### config.mk
export PLATFORM = ihp-sg13g2
export DESIGN_NAME = fetch_pc_unit
export DESIGN_NICKNAME = d
export VERILOG_FILES = /design/src/rtl/fetch_pc_unit.sv
export SDC_FILE = /design/constraint.sdc
export NUM_CORES = 1
export LEC_CHECK = 0
export BUFFER_PORTS_ARGS = -buffer_cell sg13g2_buf_2
export CORE_MARGIN = 20
export CORE_UTILIZATION = 26
export CTS_BUF_LIST = sg13g2_buf_4 sg13g2_buf_8
export DETAILED_ROUTE_END_ITERATION = 8
export MAX_ROUTING_LAYER = Metal4
export SLEW_MARGIN = 25
export SYNTH_ARGS = -nofsm -noshare
export SYNTH_HDL_FRONTEND = slang
export SYNTH_SLANG_ARGS = --single-unit
### constraint.sdc
create_clock -name clk -period 3.75 [get_ports clk]
set_input_delay 0.375 -clock clk [delete_from_list [all_inputs] [get_ports clk]]
set_output_delay 0.375 -clock clk [all_outputs]
set_load 0.05 [all_outputs]
### src/rtl/fetch_pc_unit.sv
// -----------------------------------------------------------------------------
// fetch_pc_unit
//   Program counter and next-PC resolution for the single-cycle MIPS core.
//   The PC addresses the instruction ROM (as a byte offset from TEXT_BASE).
//   The returned instruction word is decoded in the same cycle to pick the
//   next PC. The decoded cases are beq/bne/j/jal/jr and the exit syscall.
//   Any out-of-range or misaligned next PC freezes the core with a sticky fault.
//
// Ports
//   clk          in   core clock, rising edge
//   reset        in   synchronous, active-high reset
//   stall        in   hold PC this cycle (syscall not evaluated)
//   instruction  in   ROM word for the current rom_address
//   rs_value     in   register value of instruction[25:21]
//   rt_value     in   register value of instruction[20:16]
//   v0_value     in   current $v0, for syscall decode
//   rom_address  out  pc - TEXT_BASE (word aligned byte offset)
//   pc           out  current architectural PC
//   pc_plus4     out  pc + 4, also the jal link value
//   halted       out  sticky: exit syscall or fetch fault
//   fetch_fault  out  sticky: next PC out of range or jr misaligned
// -----------------------------------------------------------------------------
module fetch_pc_unit #(
  parameter logic [31:0] TEXT_BASE = 32'h0000_3000,
  parameter logic [31:0] ROM_BYTES = 32'd16384,
  parameter logic [31:0] EXIT_CODE = 32'd10
) (
  input  logic        clk,
  input  logic        reset,
  input  logic        stall,
  input  logic [31:0] instruction,
  input  logic [31:0] rs_value,
  input  logic [31:0] rt_value,
  input  logic [31:0] v0_value,
  output logic [31:0] rom_address,
  output logic [31:0] pc,
  output logic [31:0] pc_plus4,
  output logic        halted,
  output logic        fetch_fault
);

  localparam logic [5:0] OP_SPECIAL = 6'h00;
  localparam logic [5:0] OP_J       = 6'h02;
  localparam logic [5:0] OP_JAL     = 6'h03;
  localparam logic [5:0] OP_BEQ     = 6'h04;
  localparam logic [5:0] OP_BNE     = 6'h05;
  localparam logic [5:0] FN_JR      = 6'h08;
  localparam logic [5:0] FN_SYSCALL = 6'h0C;

  logic [31:0] pc_q, pc_d;
  logic        halted_q, halted_d;
  logic        fault_q, fault_d;

  logic [5:0]         opcode;
  logic [5:0]         funct;
  logic signed [31:0] br_off;
  logic [31:0]        br_tgt;
  logic [31:0]        jmp_tgt;
  logic [31:0]        cand_pc;
  logic [31:0]        cand_off;
  logic               is_exit;
  logic               jr_misalign;
  logic               cand_fault;

  assign opcode = instruction[31:26];
  assign funct  = instruction[5:0];

  assign pc_plus4    = pc_q + 32'd4;
  assign rom_address = pc_q - TEXT_BASE;
  assign pc          = pc_q;
  assign halted      = halted_q;
  assign fetch_fault = fault_q;

  // Sign-extend imm16 before the shift so backward branches wrap correctly.
  assign br_off  = {{14{instruction[15]}}, instruction[15:0], 2'b00};
  assign br_tgt  = pc_plus4 + br_off;
  assign jmp_tgt = {pc_plus4[31:28], instruction[25:0], 2'b00};

  // Candidate next PC, ignoring halt/stall/fault.
  always_comb begin
    cand_pc     = pc_plus4;
    is_exit     = 1'b0;
    jr_misalign = 1'b0;
    unique case (opcode)
      OP_BEQ:  cand_pc = (rs_value == rt_value) ? br_tgt : pc_plus4;
      OP_BNE:  cand_pc = (rs_value != rt_value) ? br_tgt : pc_plus4;
      OP_J,
      OP_JAL:  cand_pc = jmp_tgt;
      OP_SPECIAL: begin
        if (funct == FN_JR) begin
          cand_pc     = rs_value;
          jr_misalign = (rs_value[1:0] != 2'b00);
        end else if (funct == FN_SYSCALL && v0_value == EXIT_CODE) begin
          is_exit = 1'b1;
        end
      end
      default: cand_pc = pc_plus4;
    endcase
  end

  // Unsigned offset compare covers both ends of the window; values below
  // TEXT_BASE wrap to large offsets. The ROM end itself is out of range.
  assign cand_off   = cand_pc - TEXT_BASE;
  assign cand_fault = jr_misalign || (cand_off >= ROM_BYTES);

  always_comb begin
    pc_d     = pc_q;
    halted_d = halted_q;
    fault_d  = fault_q;
    if (halted_q || stall) begin
      pc_d = pc_q;
    end else if (is_exit) begin
      halted_d = 1'b1;
    end else if (cand_fault) begin
      halted_d = 1'b1;
      fault_d  = 1'b1;
    end else begin
      pc_d = cand_pc;
    end
  end

  always_ff @(posedge clk) begin
    if (reset) begin
      pc_q     <= TEXT_BASE;
      halted_q <= 1'b0;
      fault_q  <= 1'b0;
    end else begin
      pc_q     <= pc_d;
      halted_q <= halted_d;
      fault_q  <= fault_d;
    end
  end

endmodule

== After elaboration in Yosys (flattened, before gate mapping) ==
Cells that the tools add are included.

* Register bits after elaboration: 34
* Input bits: 131
* Output and inout port bits: 98

* $add $sub $neg: 4
* Order comparisons: 1
* Equal/unequal tests: 9
* Muxes and demuxes: 11
* Bitwise operators: 3
* Reduce and logical (&&, ||, !) cells: 10

{| class="wikitable"
|+ Operator list
! kind !! number
|-
| $pmux 32 s4 || 1
|-
| $mux 32 || 3
|-
| $sub 32x14->32 const B || 2
|-
| $add 32x3->32 const B || 1
|-
| $add 32x32->32 || 1
|-
| $eq 32x32->1 || 1
|-
| $eq 32x4->1 const B || 1
|-
| $ge 32x15->1 const B || 1
|-
| $ne 32x32->1 || 1
|-
| $eq 6x2->1 const B || 2
|-
| $eq 6x3->1 const B || 2
|-
| $eq 6x4->1 const B || 2
|-
| $mux 1 || 7
|-
| $logic_not 6->1 || 1
|-
| $reduce_and 3->1 || 2
|-
| $reduce_bool 2->1 || 2
|-
| $not 1->1 || 3
|-
| $logic_or 1x1->1 || 2
|-
| $reduce_and 2->1 || 1
|-
| $reduce_or 2->1 || 1
|-
| $logic_and 1x1->1 || 1
|}

== Logic depth before layout (Yosys ltp) ==
* Depth in word-level cells: 9
* Depth in mapped cells: 20

== Worst setup path after synthesis ==
Ideal clock, no wire load.

* Path kind: reg2reg
* Start: register pc_q[19] (netlist: pc[19])
* End: register pc_q[13] (netlist: pc[13])
* Setup time: 0.122 ns
* Arrival time: 3.235 ns
* Slack: 0.393 ns
* Cell stages (with the launch flop): 21
* Buffers on the path: 5
* Path through: dfrbpq_1 > buf_2 > and3_1 > buf_1 > nand3_1 > buf_1 > nor3_2 > and2_1 > buf_1 > and2_1 > nand2_1 > xnor2_1 > inv_1 > a221oi_1 > nand4_1 > or4_1 > nor4_2 > nand3_1 > nor3_2 > buf_8 > mux2_1

* Cells in the longest elaborated chain, start to end: 9
* Elaborated cells on any way between the ends: 11
* Those cells by class: add/sub: 3; order compare: 1; mux: 4; bitwise: 1; reduce/logical: 2

{| class="wikitable"
|+ RTL lines
! item !! RTL line !! RTL
|-
| start: declaration || 50 || <nowiki>logic [31:0] pc_q, pc_d;</nowiki>
|-
| start signal: assignment || 128 || <nowiki>pc_q <= pc_d;</nowiki>
|-
| $add 32x3->32 * || 68 || <nowiki>assign pc_plus4 = pc_q + 32'd4;</nowiki>
|-
| named net pc_plus4[31] || 37 || <nowiki>output logic [31:0] pc_plus4,</nowiki>
|-
| $add 32x32->32 || 76 || <nowiki>assign br_tgt = pc_plus4 + br_off;</nowiki>
|-
| $mux 32 (on tied branches) || 86, 85 ||
|-
| $pmux 32 s4 * || 84 || <nowiki>unique case (opcode)</nowiki>
|-
| $sub 32x14->32 * || 103 || <nowiki>assign cand_off = cand_pc - TEXT_BASE;</nowiki>
|-
| $ge 32x15->1 * || 104 || <nowiki>assign cand_fault = jr_misalign || (cand_off >= ROM_BYTES);</nowiki>
|-
| $logic_or 1x1->1 * || 104 ||
|-
| $not 1->1 (no source line) * || -- ||
|-
| $reduce_and 3->1 (no source line) * || -- ||
|}

Mark *: on every way through the listed nets, which the timed path passes. The rest lies on a longest branch.
A chain may end at the register's enable or synchronous reset.

== Worst setup path after layout ==
* Start: register pc_q[4] (netlist: pc[4])
* End: register pc_q[1] (netlist: pc[1])

* Cells in the longest elaborated chain, start to end: 9
* Elaborated cells on any way between the ends: 11
* Those cells by class: add/sub: 3; order compare: 1; mux: 4; bitwise: 1; reduce/logical: 2

{| class="wikitable"
|+ RTL lines
! item !! RTL line
|-
| $add 32x3->32 * || 68
|-
| $add 32x32->32 || 76
|-
| $mux 32 (on tied branches) || 86, 85
|-
| $pmux 32 s4 * || 84
|-
| $sub 32x14->32 * || 103
|-
| $ge 32x15->1 * || 104
|-
| $logic_or 1x1->1 * || 104
|-
| $not 1->1 (no source line) * || --
|-
| $reduce_and 3->1 (no source line) * || --
|}

Mark *: on every way between the ends. The rest lies on a longest branch, timed or not.

==> summary.txt <==
Outcome
  – Run status: finished clean

Setup path
  – Critical-path cell list: nand4_1 > buf_1 > buf_1 > nor4_2 > buf_1 > mux2_1 > a22oi_1 > a221oi_1 > a221oi_1 > nor3_1 > xnor2_1 > nand3_1 > a22oi_1 > a22oi_1 > nor3_2 > buf_1 > buf_1 > a21oi_1
  – CP most frequent cell: buf_1
  – CP Max Fanout: 8
  – Cell family with most CP delay: compound AO/OA/AOI/OAI gates
  – WS Path Type: flip-flop to flip-flop
  – Setup crit end kind: flip-flop
  – Slowest-stage cell, CP: a221oi_1
  – Worst setup SP type: flip-flop
  – Req. time, crit path: 3800 ps
  – Max stage delay on crit path: between 300 and 400 ps
  – WP buf/inv: 5
  – Worst endpoint data arrival time: 3550 ps

Global route
  – Pin count of the biggest net entering global routing: 9
  – Metal2 GRT Util: between 15 and 20%
  – GRT Metal4 Usage: less than 1%
  – Grt ovf: 0
  – Vias in the first global route: 7997
  – GRT busiest layer: Metal2
  – First-pass GRT wire length: around 58 mm
  – GRT Resource Usage Total: between 10% and 20%
  – Metal3 usage: between 10 and 15%
  – Initial antenna violation count: 0

Power and ir drop
  – Static Leakage: ~1.8 uW
  – Total power: ~1100 uW
  – P per Cell Area: just over 80 mW/mm^2
  – Worst VDD drop: 0.00636 V

Clock network
  – Clk sinks: 34
  – Root Driver: buf_8
  – Clock buffer count from CTS: 9
  – Htree depth: 3
  – CTS Hold Buffers Added: 0
  – Maximum root-to-sink buffer count: 2
  – CTS tree: built
  – Clock latency on the worst-skew pair: 180 ps
  – Worst-path clk slew: approximately 30 ps

Cells and area
  – Area Overhead vs Synth: 20.0%
  – Antenna fix cells: 0
  – Nets@finish: around 1400
  – Most frequent cells in the layout: 229 x buf_2, 94 x nand2_1, 86 x buf_1
  – Fraction of layout cells with a size suffix above 1: about a fifth
  – Commonest non-fill, non-tap cell in the layout: buf_2

Placement
  – HPWL after DPL: between 30 and 40 mm
  – PortBufs: 228
  – Placer Congestion: between 0.7 and 0.8

Timing
  – Tmin final: roughly 3500 ps
  – Setup violations, final: 0
  – Pins over their fanout limit: 0
  – Slew margin rel.: 82.3%
  – Period Utilization, post-route: between 90 and 100%
  – Clk_skew: around 5.6 ps
  – Slew @ Worst Pin: approximately 440 ps
  – RSZ-0062 raised after global routing: false
  – Fin. max-slew vios: 0
  – Setup_tns: 0 ps
  – Hold Fails Final Rpt: 0
  – Fmax: between 200 and 300 MHz

Route
  – DR vias: roughly 8000
  – Initial DRT Pass Iterations: 5
  – Wire length on Metal2: between 15 and 20 mm
  – WL/cell: ~32 um
  – Iter 0 DRT Violations: 468
  – Via density: approximately 6.4
  – DRC errors left: 0
  – WL Metal4: 2.16 mm
  – Post-DRT Antenna Nets: 0
  – Final WL: a little under 40 mm
  – Routed wl Metal3: about 20 mm

Synthesis
  – Library cells used by synthesis: 32
  – Xor/xnor cell area share of the yosys netlist: ~14%
  – Synthesized cell area: 0.0113 sq mm
  – Mapped Cells: ~990
  – Mapped Avg Cell Area: approximately 11 sq um
  – Sequential area share after synthesis: roughly 15%
  – Seq cells post-synth: 34
  – Simple-gate portion of the synthesized area: 37.0%
  – Main combinational cell family by area after synthesis: simple AND/OR/NAND/NOR gates
  – Synth Warn #: 1
  – Compound-Gate Fraction of Synth Area: 18.5%
  – Share of synthesized area spent on multiplexers: 4.35%
  – Ys flop type: dfrbpq_1

Die
  – Io pins: between 200 and 250
  – TAP cells: 0
  – # rows: 54
  – Initial Util: a little over a quarter
  – DIE AREA: ~0.062 sq mm
  – Die W: between 200 and 250 um
  – Core area: between 0.04 and 0.05 sq mm
  – Die height: 248 um

Run
  – Max-cap violations: 0

Hold path
  – Min-delay worst type: flip-flop to flip-flop
[power by group]
part           internal, uW  switching (uW)
clock network           181             124
registers               495            4.31
logic                   125             186
[cell type report]
cell class	count	area (sq um)
repair buffers	315	2700
clock buffers	9	212
clock inverters	6	32.7
flip-flops and latches	34	1670
tie cells	34	247
multi-input cells	789	8360
fillers	3025	28900
inverters	54	294
[state kept, by name, indices dropped and copies added, names as in the netlist]
register,cells
fetch_fault,1
pc,32
halted,1
[worst register-to-register path, stage delays in order, from the launching register on]
cell and delay [ps]:
dfrbpq_1 260, nand4_1 150, buf_1 190, buf_1 190, nor4_2 210, buf_1 190
mux2_1 190, a22oi_1 170, a221oi_1 210, a221oi_1 340, nor3_1 180, xnor2_1 120
nand3_1 110, a22oi_1 110, a22oi_1 150, nor3_2 150, buf_1 160, buf_1 190
a21oi_1 90
[per-layer routing]
metal	share of wire [%]	vias to the layer above
Metal5	0	-
Metal4	5.4	0
Metal3	50	263
Metal2	45	3752
Metal1	-	3940
[metrics by stage]
step	instance area, sq um	hold WS [ps]	cells	utilization (%)	setup slack, ps
floorplan	11500	414	1020	-	393
global placement	13200	319	1223	31.2	364
detailed placement	13200	322	1223	31.2	199
CTS	13500	331	1238	31.8	167
global route	13500	354	1241	31.8	9.48
finish	13500	321	1241	31.8	247
[synthesized netlist by cell type, types with 6 or more instances]
cell type | count | area [sq um]
a21o_1 | 21 | 267
a21oi_1 | 64 | 581
a221oi_1 | 27 | 392
a22oi_1 | 22 | 239
and2_1 | 22 | 200
and3_1 | 9 | 114
and4_1 | 8 | 116
buf_1 | 84 | 610
buf_2 | 14 | 127
buf_8 | 6 | 142
dfrbpq_1 | 34 | 1670
inv_1 | 54 | 294
mux2_1 | 27 | 490
nand2_1 | 94 | 682
nand2b_1 | 16 | 145
nand3_1 | 41 | 372
nand4_1 | 29 | 316
nor2_1 | 80 | 581
nor2b_1 | 15 | 136
nor3_1 | 51 | 463
nor3_2 | 6 | 98.0
nor4_1 | 43 | 468
o21ai_1 | 67 | 608
or2_1 | 13 | 118
or3_1 | 9 | 114
or4_1 | 6 | 87.1
xnor2_1 | 67 | 973
xor2_1 | 43 | 624
[cells by family (layout without fill, tap and decap cells)]
logic type / Yosys count / in the layout
AO/OA/AOI/OAI: 201 / 201
XOR/XNOR: 110 / 110
buffers and inverters: 163 / 384
flip-flops: 34 / 34
multiplexers: 27 / 27
other: 1 / 34
AND/OR/NAND/NOR: 451 / 451
[repair_timing]
item                       4_1_cts  5_1_grt
setup endpoints to repair        0       29
setup buffers                    0        3
resized for setup                0        2
[path summary, 6_finish.rpt]
kind,startpoint,end,slack [ps],cells after the start
setup / recovery,pc[4],pc[1],250,18
hold / removal,pc[0],pc[0],320,2
setup reg to reg,pc[4],pc[1],250,18
hold reg to reg,pc[0],pc[0],320,2
Note: power is estimated with default switching activity, not from simulation.
